===== config.mk =====
export PLATFORM = asap7
export DESIGN_NAME = radix8_booth_accumulator
export DESIGN_NICKNAME = d
export VERILOG_FILES = /design/src/rtl/radix8_booth_accumulator.sv
export SDC_FILE = /design/constraint.sdc
export NUM_CORES = 1
export LEC_CHECK = 0
export BUFFER_PORTS_ARGS = -buffer_cell BUFx2_ASAP7_75t_R
export CORE_ASPECT_RATIO = 0.8
export CORE_UTILIZATION = 55
export CORNER = TC
export CTS_CLUSTER_DIAMETER = 5
export DETAILED_ROUTE_END_ITERATION = 6
export GPL_ROUTABILITY_DRIVEN = 1
export PLACE_DENSITY = 0.87
export SLEW_MARGIN = 20
export SYNTH_ARGS = -nofsm -noshare
export SYNTH_HDL_FRONTEND = slang
export SYNTH_SLANG_ARGS = --single-unit

===== constraint.sdc =====
# times in ps, capacitances in fF
create_clock -name clk -period 338 [get_ports clk]
set_clock_uncertainty 5 [all_clocks]
set_input_delay 67.6 -clock clk [delete_from_list [all_inputs] [get_ports clk]]
set_output_delay 67.6 -clock clk [all_outputs]
set_load 1 [all_outputs]

===== src/rtl/radix8_booth_accumulator.sv =====
// Accumulates radix-8 Booth partial products (LSB digit first) into a signed 2k-bit product.
// Uses an add-then-arithmetic-shift-right-by-3 accumulator so each digit adds at a fixed position.
module radix8_booth_accumulator #(
    parameter int unsigned k = 4
) (
    input  logic                  clk,
    input  logic                  rst,
    input  logic                  start,
    input  logic signed [k+2:0]   srcA,
    output logic signed [2*k-1:0] product,
    output logic                  busy,
    output logic                  done
);

    localparam int unsigned ITER = (k + 2) / 3;
    localparam int unsigned CW   = $clog2(ITER + 1);
    localparam int unsigned HW   = k + 4;
    localparam int unsigned LW   = 3 * ITER;
    localparam int unsigned AW   = HW + LW;
    localparam int unsigned PW   = 2 * k;

    localparam logic [1:0] S_IDLE = 2'd0;
    localparam logic [1:0] S_RUN  = 2'd1;
    localparam logic [1:0] S_DONE = 2'd2;

    logic [1:0]           r_state;
    logic [CW-1:0]        r_cnt;
    logic [AW-1:0]        r_acc;
    logic [PW-1:0]        r_product;
    logic                 r_busy;
    logic                 r_done;

    logic signed [HW:0]   w_sum;
    logic signed [AW:0]   w_cat;
    logic [AW-1:0]        w_acc_next;
    logic                 w_last;

    // The high part holds the running sum; digits shift down into the low part as they settle.
    assign w_sum = $signed({r_acc[AW-1], r_acc[AW-1:LW]})
                 + $signed({{2{srcA[k+2]}}, srcA});
    assign w_cat      = {w_sum, r_acc[LW-1:0]};
    assign w_acc_next = AW'(w_cat >>> 3);
    assign w_last     = (r_cnt == CW'(ITER - 1));

    always_ff @(posedge clk or negedge rst) begin
        if (!rst) begin
            r_state   <= S_IDLE;
            r_cnt     <= '0;
            r_acc     <= '0;
            r_product <= '0;
            r_busy    <= 1'b0;
            r_done    <= 1'b0;
        end else if (start) begin
            // Upstream is only loading operands on this edge, so srcA is not sampled.
            r_state <= S_RUN;
            r_cnt   <= '0;
            r_acc   <= '0;
            r_busy  <= 1'b1;
            r_done  <= 1'b0;
        end else if (r_state == S_RUN) begin
            r_acc <= w_acc_next;
            r_cnt <= r_cnt + CW'(1);
            if (w_last) begin
                r_state   <= S_DONE;
                r_product <= w_acc_next[PW-1:0];
                r_busy    <= 1'b0;
                r_done    <= 1'b1;
            end
        end
    end

    assign product = r_product;
    assign busy    = r_busy;
    assign done    = r_done;

endmodule


-- Word-level counts from Yosys, hierarchy flattened
Index checks and enable logic that the tools add are counted.
- bits in registers: 28
- latch bits: 0
- RAM bits: 0
- memory bits (read-only): 0
- bits of input ports: 10
- word-level logic and storage cells: 28
- memories: 0
- $add $sub $neg: 2
- $mul: 0
- div/mod/pow operators: 0
- order comparisons: 0
- eq/ne operators: 2
- shift operators: 0
- muxes and demuxes: 13
- bitwise operators: 1
- reductions and logical operators: 4
- operators with widths (cell ; count):
    two-way mux 14 bit ; 2
    two-way mux 2 bit ; 5
    adder 8 x 7 -> 9 bit ; 1
    two-way mux 1 bit ; 6
    equality test 2 x 1 -> 1 bit (second input constant) ; 2
    nonzero test 2 bit ; 2
    AND reduction 3 bit ; 1
    adder 2 x 1 -> 2 bit (second input constant) ; 1
    AND reduction 2 bit ; 1
    inverter 1 bit ; 1

-- Longest topological paths before layout
Gate-level depths: netlist of the first run.
- word-level depth: 4
- depth in mapped cells: 8
- depth with buffers taken out: 8

-- Worst setup path before layout of the first run
No wires, ideal clock.
- path kind: register -> register
- start: register r_acc[6]
- end: register r_acc[9]
- library setup time: 28.0 ps
- arrival: 271.2 ps
- required time: 305.0 ps
- setup slack: 33.8 ps
- cell stages (with the launch flop): 9
- buffers on the path: 0
- clock period less this slack: 304.2 ps
- cells stage by stage: DFFASRHQNx1 INVx1 AND2x2 FAx1 MAJx2 OA211x2 AO32x1 XNOR2x1 OAI22x1
- word-level cells in the longest chain between the ends: 3
- ends and longest elaborated chain (what ; RTL line ; text):
    start, declared ; 28 ; logic [AW-1:0] r_acc;
    start signal, assigned ; 61 ; r_acc <= w_acc_next;
    adder 8 x 7 -> 9 bit ; 40 ; + $signed({{2{srcA[k+2]}}, srcA});
    two-way mux 14 bit ; 60 ; end else if (r_state == S_RUN) begin
    two-way mux 14 bit ; 53 ; end else if (start) begin
No other way between the ends. The select of a mux whose other input is x is not followed.
A chain may end at the register's enable or synchronous reset.

-- Final worst setup path of the first run
Ends and elaborated chain as after synthesis.

==> results.md, run 1 <==
* Status: finished clean
* CTS Hold Bufs at 0
* Sw Share at 0.385
* Routed WL per cell at 1.50 um
* Fin crit period at 317 ps
* Die height at 7.05 um
* Vias per inst at 6.03
* Most common cell after layout, fill and taps aside: BUFx2
* Most frequent cells in the layout: 22 x BUFx2, 20 x DFFASRHQNx1, 20 x TIEHIx1
* RSZ-0062 raised after global routing: no
* Mapped Cells at 123
* Slew @ Worst Pin at 98.6 ps
* Total Power at 374 uW
* Initial Util at 0.575
* Post-CTS Repair Setup Buffers at 0
* P&R area growth vs syn at 19.0%
* Top Family by Delay on Critical Path: compound AO/OA/AOI/OAI gates
* Max-Cap Viols at 0
* Final Hold Viols at 0
* Leakage at 13.4 nW
* Final Cycle Share at 0.938
* Die W at 8.31 um
* Full die area at 58.5 um^2
* Fraction of layout cells with a size suffix above 1 at 0.383
* Setup TNS at 0 ps
* # clock sinks at 20
* Nets at 175
* Register share of total power at 0.377
* Resized Gates After CTS at 0
* Worst-path cell chain: INVx1 -> AND2x2 -> FAx1 -> MAJx2 -> OA211x2 -> AO32x1 -> XNOR2x1 -> OAI22x1
* Achievable frequency at 3160 MHz
* Worst EP arrival at 339 ps
* Initial drt markers at 26
* # port buffers at 19
* CORE AREA at 30.4 um^2
* CP max stage cell: DFFASRHQNx1
* Tot GR Track Use at 0.0710
* Worst-Skew Late Latency at 47 ps
* Root Driver: BUFx2
* Peak supply drop at 3.41 mV
* #FFs+latches synth at 20
* Routability cong. at 0.498
* Net Sw Power at 144 uW
* Synthesized cell area at 17.5 um^2
* Synth unique cells at 29
* CP endpoint kind: flip-flop
* Fin util at 0.684
* Buf/Inv on CP at 1
* Num CTS Buffers at 3
* Antenna cells at 0
* Worst stage delay on the critical path at 75 ps
* IO Pins at 20
* DP Wirelength at 242 um
* Slew Limit Fails at 0
* Drt first pass iters at 3
* Ys flop type: DFFASRHQNx1
* Ratio of total power to cell area at 17900 nW/um^2
* Worst-path clk slew at 31 ps
* H-tree levels at 1
* Fill cells at 154
* Vias in the first global route at 1242
* WL final at 297 um
* Max Root-Sink Buffers at 2
* Multi-input gate area at 8.59 um^2
* Synthesized area per cell at 0.142 um^2
* Grt total ovfl at 0
* Vias at 1193
* Critical path required time at 360 ps
* Drt drc at 0
* Register area share after synthesis at 0.433
* Setup-failing EPs final at 0
* Ys Warns at 1
* Max_slew headroom at 0.692
* First-pass GRT wire length at 538 um
* Async SR Flop Fraction at 1.00
* Largest net degree at the start of global routing at 21
* Clk pwr share at 0.079
* Antenna Nets Post-Route at 0
* CP max FO at 3
* Crit Path Class: flip-flop to flip-flop
* Register area at 7.58 um^2
* Cell Rows at 18
* Worst hold-check path type: input pin to async pin
* CTS tree: done
* Nature of the critical path startpoint: flip-flop
* Comb power frac at 0.544
* Internal Power at 230 uW
## path summary, 6_finish.rpt
kind / from / to / slack (ps) / cells past startpoint
max reg2reg: r_acc[6] / r_acc[9] / 21 / 8
min in group clk: start / r_state[0] / 40 / 2
min: rst / r_cnt[1] / 21 / 1
max: r_acc[6] / r_acc[9] / 21 / 8
min reg2reg: r_acc[4] / r_acc[4] / 54 / 1
max in group asynchronous: rst / r_acc[10] / 282 / 1
## synthesized netlist by cell type (2+ instances only)
master,number,area [um^2]
DFFASRHQNx1,20,7.58
INVx1,18,0.787
OA21x2,9,0.919
AND2x2,8,0.700
XNOR2x2,8,1.28
AO21x1,7,0.612
NAND2x1,6,0.525
NOR2x1,6,0.525
AND3x1,5,0.437
OAI22x1,4,0.583
INVx2,3,0.175
OA211x2,3,0.350
OAI21x1,3,0.350
OR3x1,3,0.262
AO21x2,2,0.204
AO32x1,2,0.233
BUFx3,2,0.175
MAJx2,2,0.262
OR3x2,2,0.204
## kinds of logic (layout without fill, tap and decap cells)
kind of cell,Yosys count,count (layout),share of synthesized area
buffers and inverters,25,45,0.0741
xor gates and xnor gates,10,10,0.0924
and+or+nand+nor,32,32,0.167
other,1,20,0.00250
adders and majority gates,3,3,0.0266
DFF,20,20,0.433
AOI/OAI and AO/OA,32,32,0.205
## cell type report
cell class | count | share of cell area
clock buffer | 3 | 0.0105
inverter | 22 | 0.0504
multi-input combinational | 77 | 0.412
sequential | 20 | 0.364
tap | 36 | 0.0504
tie | 20 | 0.0420
timing repair buffer | 20 | 0.0707
## worst reg2reg max path, stage by stage (launching register included)
cell	delay, ps
DFFASRHQNx1	75
INVx1	19
AND2x2	24
FAx1	26
MAJx2	41
OA211x2	35
AO32x1	36
XNOR2x1	24
OAI22x1	15
## power by group through the flow
| stage | registers (mW) | logic, mW | clock network [mW] |
|---|---|---|---|
| after floorplan | 0.136 | 0.172 | 0 |
| after global placement | 0.142 | 0.200 | 0 |
| after detailed placement | 0.143 | 0.203 | 0 |
| after CTS | 0.141 | 0.204 | 0.0299 |
| after global routing | 0.143 | 0.214 | 0.0319 |
| final | 0.141 | 0.203 | 0.0296 |
## registers in the layout (all words and copies together), names as in the netlist
name and flops:
product 8, r_acc 8, r_cnt 2, r_state 2
## per-layer routing
metal	up-vias	global-route usage	routed length (um)
M2	655	0.144	104
M1	459	-	-
M7	-	0	0
M3	63	0.156	157
M6	0	0	0
M4	16	0.0250	22
M5	0	0.0219	13
## through the flow
step           setup WS (ps)  instance area [um^2]  std cells  hold slack (ps)
3_5_place_dp            25.1                  20.6        195             54.8
3_3_place_gp            29.5                  20.6        195             55.1
4_1_cts                 21.4                  20.8        198             22.5
6_report                21.1                  20.8        198             21.0
2_1_floorplan           33.8                  18.3        142             41.4
5_1_grt                 13.4                  20.8        198             22.6
Note: power is estimated with default switching activity, not from simulation.
==> run 2: changes to the inputs <==
BUFFER_PORTS_ARGS = -buffer_cell BUFx3_ASAP7_75t_R   (was -buffer_cell BUFx2_ASAP7_75t_R)
==> run 2 against run 1 <==
Effect of this change:
- via count is essentially flat
- power grew 5.1%
- cell count grew 0.51%
- core utilization grew 1.5 points
- die area is the same
- cell area grew 2.2%
- fmax shrank 0.46%
- largest cell class unchanged
- largest power group unchanged
- highest routed layer unchanged
==> results.md, run 2 (same netlist as run 1, synthesis figures left out) <==
* Worst-path clk slew at 34 ps (was 31 ps)
* Grt total ovfl at 0 (unchanged)
* Nets at 175 (unchanged)
* Max Root-Sink Buffers at 2 (unchanged)
* Max-Cap Viols at 0 (unchanged)
* Fraction of layout cells with a size suffix above 1 at 0.387 (was 0.383)
* Tot GR Track Use at 0.0705 (was 0.0710)
* Die W at 8.31 um (unchanged)
* Flop2flop setup slack at 20 ps (was 21 ps)
* Fin area at 21.3 um^2 (was 20.8 um^2)
* Worst Reg-to-Reg Cells at 8 (unchanged)
* Post-route setup slack at 19.6 ps (was 21.1 ps)
* Max_slew headroom at 0.701 (was 0.692)
* Comb power frac at 0.539 (was 0.544)
* CP max stage cell: DFFASRHQNx1 (unchanged)
* Critical path required time at 361 ps (was 360 ps)
* Placed cell area at 20.9 um^2 (was 20.6 um^2)
* Reg2reg end: r_acc[9] (unchanged)
* Clk pwr share at 0.104 (was 0.079)
* Vias in the first global route at 1142 (was 1242)
* Die height at 7.05 um (unchanged)
* Total Power at 393 uW (was 374 uW)
* Root Driver: BUFx2 (unchanged)
* Fill cells at 164 (was 154)
* Final Cycle Share at 0.942 (was 0.938)
* Slew Limit Fails at 0 (unchanged)
* Leakage at 14.3 nW (was 13.4 nW)
* Num CTS Buffers at 3 (unchanged)
* CP endpoint kind: flip-flop (unchanged)
* Pre-CTS setup slack at 27.5 ps (was 25.1 ps)
* Routability cong. at 0.492 (was 0.498)
* Net Sw Power at 147 uW (was 144 uW)
* Internal Power at 246 uW (was 230 uW)
* Fin util at 0.699 (was 0.684)
* Achievable frequency at 3140 MHz (was 3160 MHz)
* M3 routed WL at 159 um (was 157 um)
* Final Hold Viols at 0 (unchanged)
* CTS tree: done (unchanged)
* Antenna Nets Post-Route at 0 (unchanged)
* Initial Util at 0.575 (unchanged)
* Top Usage Layer GRT: M3 (unchanged)
* Worst-path cell chain: INVx1 -> AND2x2 -> FAx1 -> MAJx2 -> OA211x2 -> AO32x1 -> XNOR2x1 -> OAI22x1 (unchanged)
* M3 Usage GRT at 0.151 (was 0.156)
* IO Pins at 20 (unchanged)
* Sw Share at 0.373 (was 0.385)
* Critical Path Start: r_acc[6] (unchanged)
* Fin crit period at 318 ps (was 317 ps)
* Worst hold-check path type: input pin to async pin (unchanged)
* Peak supply drop at 3.43 mV (was 3.41 mV)
* Drt first pass iters at 2 (was 3)
* Largest net degree at the start of global routing at 21 (unchanged)
* Worst EP arrival at 341 ps (was 339 ps)
* Cell Rows at 18 (unchanged)
* WL M2 at 100 um (was 104 um)
* Drt drc at 0 (unchanged)
* Vias per inst at 6.00 (was 6.03)
* # port buffers at 19 (unchanged)
* Crit path capture: r_acc[9] (unchanged)
* Slew @ Worst Pin at 95.8 ps (was 98.6 ps)
* Worst-Skew Late Latency at 48 ps (was 47 ps)
* Routed WL per cell at 1.52 um (was 1.50 um)
* Vias at 1194 (was 1193)
* # clock sinks at 20 (unchanged)
* Hold_ws at 9.97 ps (was 21.0 ps)
* Resized Gates After CTS at 0 (unchanged)
* Crit Path Class: flip-flop to flip-flop (unchanged)
* Full die area at 58.5 um^2 (unchanged)
* Global routing M4 resource utilization at 0.0293 (was 0.0250)
* Most frequent cells in the layout: 20 x BUFx3, 20 x DFFASRHQNx1, 20 x TIEHIx1 (was 22 x BUFx2, 20 x DFFASRHQNx1, 20 x TIEHIx1)
* CORE AREA at 30.4 um^2 (unchanged)
* Initial drt markers at 22 (was 26)
* DP Wirelength at 241 um (was 242 um)
* Setup TNS at 0 ps (unchanged)
* CP max FO at 3 (unchanged)
* RSZ-0062 raised after global routing: no (unchanged)
* Worst stage delay on the critical path at 76 ps (was 75 ps)
* Antenna cells at 0 (unchanged)
* Setup-failing EPs final at 0 (unchanged)
* Ratio of total power to cell area at 18500 nW/um^2 (was 17900 nW/um^2)
* M2 Use GR at 0.139 (was 0.144)
* Status: finished clean (unchanged)
* Nature of the critical path startpoint: flip-flop (unchanged)
* First-pass GRT wire length at 516 um (was 538 um)
* CTS Hold Bufs at 0 (unchanged)
* Dpl cells at 195 (unchanged)
* Fin cells at 199 (was 198)
* M4 Wirelength at 29 um (was 22 um)
* P&R area growth vs syn at 21.6% (was 19.0%)
* Post-CTS Repair Setup Buffers at 0 (unchanged)
* H-tree levels at 1 (unchanged)
* Worst R2R Start: r_acc[6] (unchanged)
* Register share of total power at 0.357 (was 0.377)
* WL final at 303 um (was 297 um)
-- run 2: cell types whose count changed in the layout (fill, tap and decap cells not counted) --
cell,delta
BUFx3,+19
BUFx8,+1
BUFx2,-19
-- run 2: per-layer routing --
layer,vias up,part of all wire
M1,460,-
M5,0,0.040
M7,-,0
M4,18,0.096
M3,68,0.52
M6,0,0
M2,648,0.33
-- run 2: how the worst min path moves through the flow --
stage / depth (start not counted) / start / to
final: 1 / rst / r_state[1]
after global routing: 1 / rst / r_cnt[0]
after CTS: 1 / rst / r_cnt[1]
after detailed placement: 1 / r_acc[4] / r_acc[4]
after global placement: 1 / r_acc[4] / r_acc[4]
after floorplan: 0 / rst / product[0]
-- run 2: cell type report --
type | instances | area [um^2] | share of cell area
multi-input cells | 77 | 8.59 | 0.403
flip-flops and latches | 20 | 7.58 | 0.356
repair buffers | 20 | 1.75 | 0.0822
inverters | 22 | 1.05 | 0.0493
well taps | 36 | 1.05 | 0.0493
tie cells | 20 | 0.875 | 0.0411
clock buffers | 4 | 0.394 | 0.0185
-- run 2: power groups by stage --
| stage | Sequential (mW) | Combinational [mW] | Clock [mW] |
|---|---|---|---|
| 2_1_floorplan | 0.136 | 0.172 | 0 |
| 3_3_place_gp | 0.142 | 0.207 | 0 |
| 6_report | 0.140 | 0.212 | 0.0408 |
| 4_1_cts | 0.141 | 0.212 | 0.0415 |
| 3_5_place_dp | 0.143 | 0.211 | 0 |
| 5_1_grt | 0.143 | 0.221 | 0.0434 |
-- run 2: worst max-delay path, delay by kind of cell (launching register included) --
family	cells	cell delay [ps]
DFF	1	76
xor gates and xnor gates	1	23
buffers and inverters	1	19
AOI/OAI and AO/OA	3	85
and+or+nand+nor	1	24
adders and majority gates	2	66
==> run 3: changes to the inputs <==
ABC_AREA = 1   (was not set)
==> run 3 against run 2 <==
Effect of this change:
- global-route usage is 0.90 points lower
- combinational power is 13% lower
- critical endpoint unchanged
- synthesized cell count is 0.81% higher
- wire length is 14% lower
- sequential power is 11% lower
- flip-flop and latch count stayed put
- area after synthesis is 0.50% higher
==> results.md, run 3 <==
* # clock sinks at 20 (unchanged)
* First-pass GRT wire length at 462 um (was 516 um)
* Mapped Cells at 124 (was 123)
* Leading area contributor after synthesis: DFFASRHQNx1 (unchanged)
* Crit path capture: r_acc[9] (unchanged)
* Worst-path clk slew at 33 ps (was 34 ps)
* Total Power at 339 uW (was 393 uW)
* Fraction of layout cells with a size suffix above 1 at 0.288 (was 0.387)
* Antenna cells at 0 (unchanged)
* Cell Rows at 18 (unchanged)
* Achievable frequency at 3790 MHz (was 3140 MHz)
* Final Hold Viols at 0 (unchanged)
* Fill cells at 153 (was 164)
* Post-route setup slack at 73.9 ps (was 19.6 ps)
* Synth unique cells at 23 (was 29)
* CP max FO at 3 (unchanged)
* Drt drc at 0 (unchanged)
* Sw Share at 0.393 (was 0.373)
* IO Pins at 20 (unchanged)
* Setup TNS at 0 ps (unchanged)
* Async SR Flop Fraction at 1.00 (unchanged)
* Die height at 7.06 um (was 7.05 um)
* DP Wirelength at 214 um (was 241 um)
* CP max stage cell: DFFASRHQNx1 (unchanged)
* Initial drt markers at 11 (was 22)
* Leakage at 13.1 nW (was 14.3 nW)
* Status: finished clean (unchanged)
* Worst-path cell chain: NOR2x1 -> FAx1 -> NOR3x1 -> OAI21x1 -> OAI21x1 -> OAI21x1 (was INVx1 -> AND2x2 -> FAx1 -> MAJx2 -> OA211x2 -> AO32x1 -> XNOR2x1 -> OAI22x1)
* Register area share after synthesis at 0.431 (was 0.433)
* Worst stage delay on the critical path at 75 ps (was 76 ps)
* Net Sw Power at 133 uW (was 147 uW)
* Peak supply drop at 3.40 mV (was 3.43 mV)
* Fin crit period at 264 ps (was 318 ps)
* #FFs+latches synth at 20 (unchanged)
* Max-Cap Viols at 0 (unchanged)
* CP endpoint kind: flip-flop (unchanged)
* Vias in the first global route at 1070 (was 1142)
* Fin area at 20.8 um^2 (was 21.3 um^2)
* Most common cell in the netlist: INVx1 (was DFFASRHQNx1)
* Root Driver: BUFx2 (unchanged)
* Reg2reg end: r_acc[9] (unchanged)
* Most frequent cells in the layout: 26 x INVx1, 20 x DFFASRHQNx1, 20 x TIEHIx1 (was 20 x BUFx3, 20 x DFFASRHQNx1, 20 x TIEHIx1)
* # port buffers at 19 (unchanged)
* Synthesized area per cell at 0.142 um^2 (about the same)
* Register area at 7.58 um^2 (unchanged)
* Clk pwr share at 0.086 (was 0.104)
* Setup-failing EPs final at 0 (unchanged)
* Most used cell, CP: OAI21x1
* Pre-CTS setup slack at 60.0 ps (was 27.5 ps)
* Most common cell after layout, fill and taps aside: INVx1
* Synth area leaders: DFFASRHQNx1 43%, NOR2x1 8.0%, INVx1 6.5% (was DFFASRHQNx1 43%, XNOR2x2 7.3%, OA21x2 5.2%)
* Worst R2R Start: r_acc[6] (unchanged)
* Ys flop type: DFFASRHQNx1 (unchanged)
* Largest net degree at the start of global routing at 21 (unchanged)
* Drt first pass iters at 2 (unchanged)
* Post-CTS Repair Setup Buffers at 0 (unchanged)
* Critical Path Start: r_acc[6] (unchanged)
* P&R area growth vs syn at 18.4% (was 21.6%)
* Antenna Nets Post-Route at 0 (unchanged)
* Worst hold-check path type: input pin to async pin (unchanged)
* CTS tree: done (unchanged)
* Max_slew headroom at 0.754 (was 0.701)
* Num CTS Buffers at 3 (unchanged)
* Tot GR Track Use at 0.0615 (was 0.0705)
* Placed cell area at 20.6 um^2 (was 20.9 um^2)
* Routed WL per cell at 1.31 um (was 1.52 um)
* WL final at 260 um (was 303 um)
* Max Root-Sink Buffers at 2 (unchanged)
* Critical path required time at 360 ps (was 361 ps)
* Routability cong. at 0.468 (was 0.492)
* Synth top cells by count: 26 x INVx1, 20 x DFFASRHQNx1, 16 x NOR2x1 (was 20 x DFFASRHQNx1, 18 x INVx1, 9 x OA21x2)
* Nets at 176 (was 175)
* Worst-Skew Late Latency at 46 ps (was 48 ps)
* Initial Util at 0.578 (was 0.575)
* Nature of the critical path startpoint: flip-flop (unchanged)
* Vias at 1085 (was 1194)
* Worst EP arrival at 286 ps (was 341 ps)
* Slew Limit Fails at 0 (unchanged)
* RSZ-0062 raised after global routing: no (unchanged)
* Synthesized cell area at 17.6 um^2 (was 17.5 um^2)
* Die W at 8.32 um (was 8.31 um)
* Ys Warns at 1 (unchanged)
* H-tree levels at 1 (unchanged)
* Register share of total power at 0.369 (was 0.357)
* Crit Path Class: flip-flop to flip-flop (unchanged)
* Grt total ovfl at 0 (unchanged)
* Resized Gates After CTS at 0 (unchanged)
* Final Cycle Share at 0.781 (was 0.942)
* Ratio of total power to cell area at 16300 nW/um^2 (was 18500 nW/um^2)
* Full die area at 58.8 um^2 (was 58.5 um^2)
* Flop2flop setup slack at 74 ps (was 20 ps)
* Vias per inst at 5.45 (was 6.00)
* Worst Reg-to-Reg Cells at 6 (was 8)
* CTS Hold Bufs at 0 (unchanged)
* Multi-input gate area at 8.22 um^2 (was 8.59 um^2)
* Internal Power at 205 uW (was 246 uW)
* Comb power frac at 0.546 (was 0.539)
* Slew @ Worst Pin at 78.8 ps (was 95.8 ps)
* Yosys top cell area share at 0.431 (was 0.433)
* CORE AREA at 30.4 um^2 (unchanged)
## run 3: changes by cell type in the layout (fill, tap and decap cells not counted), moves of 5 or more
cell     before  now
AO21x2        2    7
XNOR2x2       8    3
OAI21x1       3    9
NOR2x1        6   16
OA21x2        9    0
AOI21x1       0    6
XOR2x2        1    6
AND2x2        8    2
INVx1        18   26
## run 3: cells by family (layout without fill, tap and decap cells)
| logic type | Yosys count | count (layout) | synth area share |
|---|---|---|---|
| other | 1 | 20 | 0.00249 |
| AO/OA/AOI/OAI | 30 | 30 | 0.191 |
| buffers and inverters | 29 | 49 | 0.0994 |
| flip-flops | 20 | 20 | 0.431 |
| adder cells (fa/ha/maj) | 2 | 2 | 0.0191 |
| AND/OR/NAND/NOR | 33 | 33 | 0.176 |
| XOR/XNOR | 9 | 9 | 0.0820 |
## run 3: how the worst min path moves through the flow
| stage | start | end | slack, ps |
|---|---|---|---|
| 6_report | rst | product[6] | 12 |
| 5_1_grt | rst | product[3] | 11 |
| 4_1_cts | rst | product[6] | 13 |
| 3_5_place_dp | r_acc[6] | r_acc[6] | 63 |
| 3_3_place_gp | r_acc[6] | r_acc[6] | 62 |
| 2_1_floorplan | rst | product[0] | 41 |
## run 3: per-stage QoR
step | hold WS, ps | util | instances
CTS | 13.5 | 0.684 | 199
global route | 11.2 | 0.684 | 199
floorplan | 41.4 | - | 143
finish | 11.7 | 0.684 | 199
detailed placement | 62.6 | 0.677 | 196
global placement | 61.6 | 0.677 | 196
## run 3: layout make-up
cell class	count	share of cell area
tie	20	0.0420
inverter	27	0.0588
timing repair buffer	19	0.0798
clock buffer	3	0.0105
sequential	20	0.364
multi-input combinational	74	0.395
tap	36	0.0504
## run 3: worst max-delay path: cells and delay by family (launching register included)
family / cells / cell delay, ps
flip-flops: 1 / 75
adder cells (fa/ha/maj): 1 / 48
AO/OA/AOI/OAI: 3 / 54
AND/OR/NAND/NOR: 2 / 63
## run 3: per-layer routing
layer	up-vias	wire length, um	GRT usage
M6	0	0	0
M2	593	103	0.130
M7	-	0	0
M5	0	8	0.0203
M1	438	-	-
M3	45	129	0.126
M4	9	19	0.0257
## run 3: power groups by stage
stage,Clock [mW],Combinational [mW],Sequential [mW]
after floorplan,0,0.157,0.124
after global placement,0,0.183,0.126
after detailed placement,0,0.186,0.127
after CTS,0.0293,0.186,0.125
after global routing,0.0313,0.194,0.127
final,0.0290,0.185,0.125
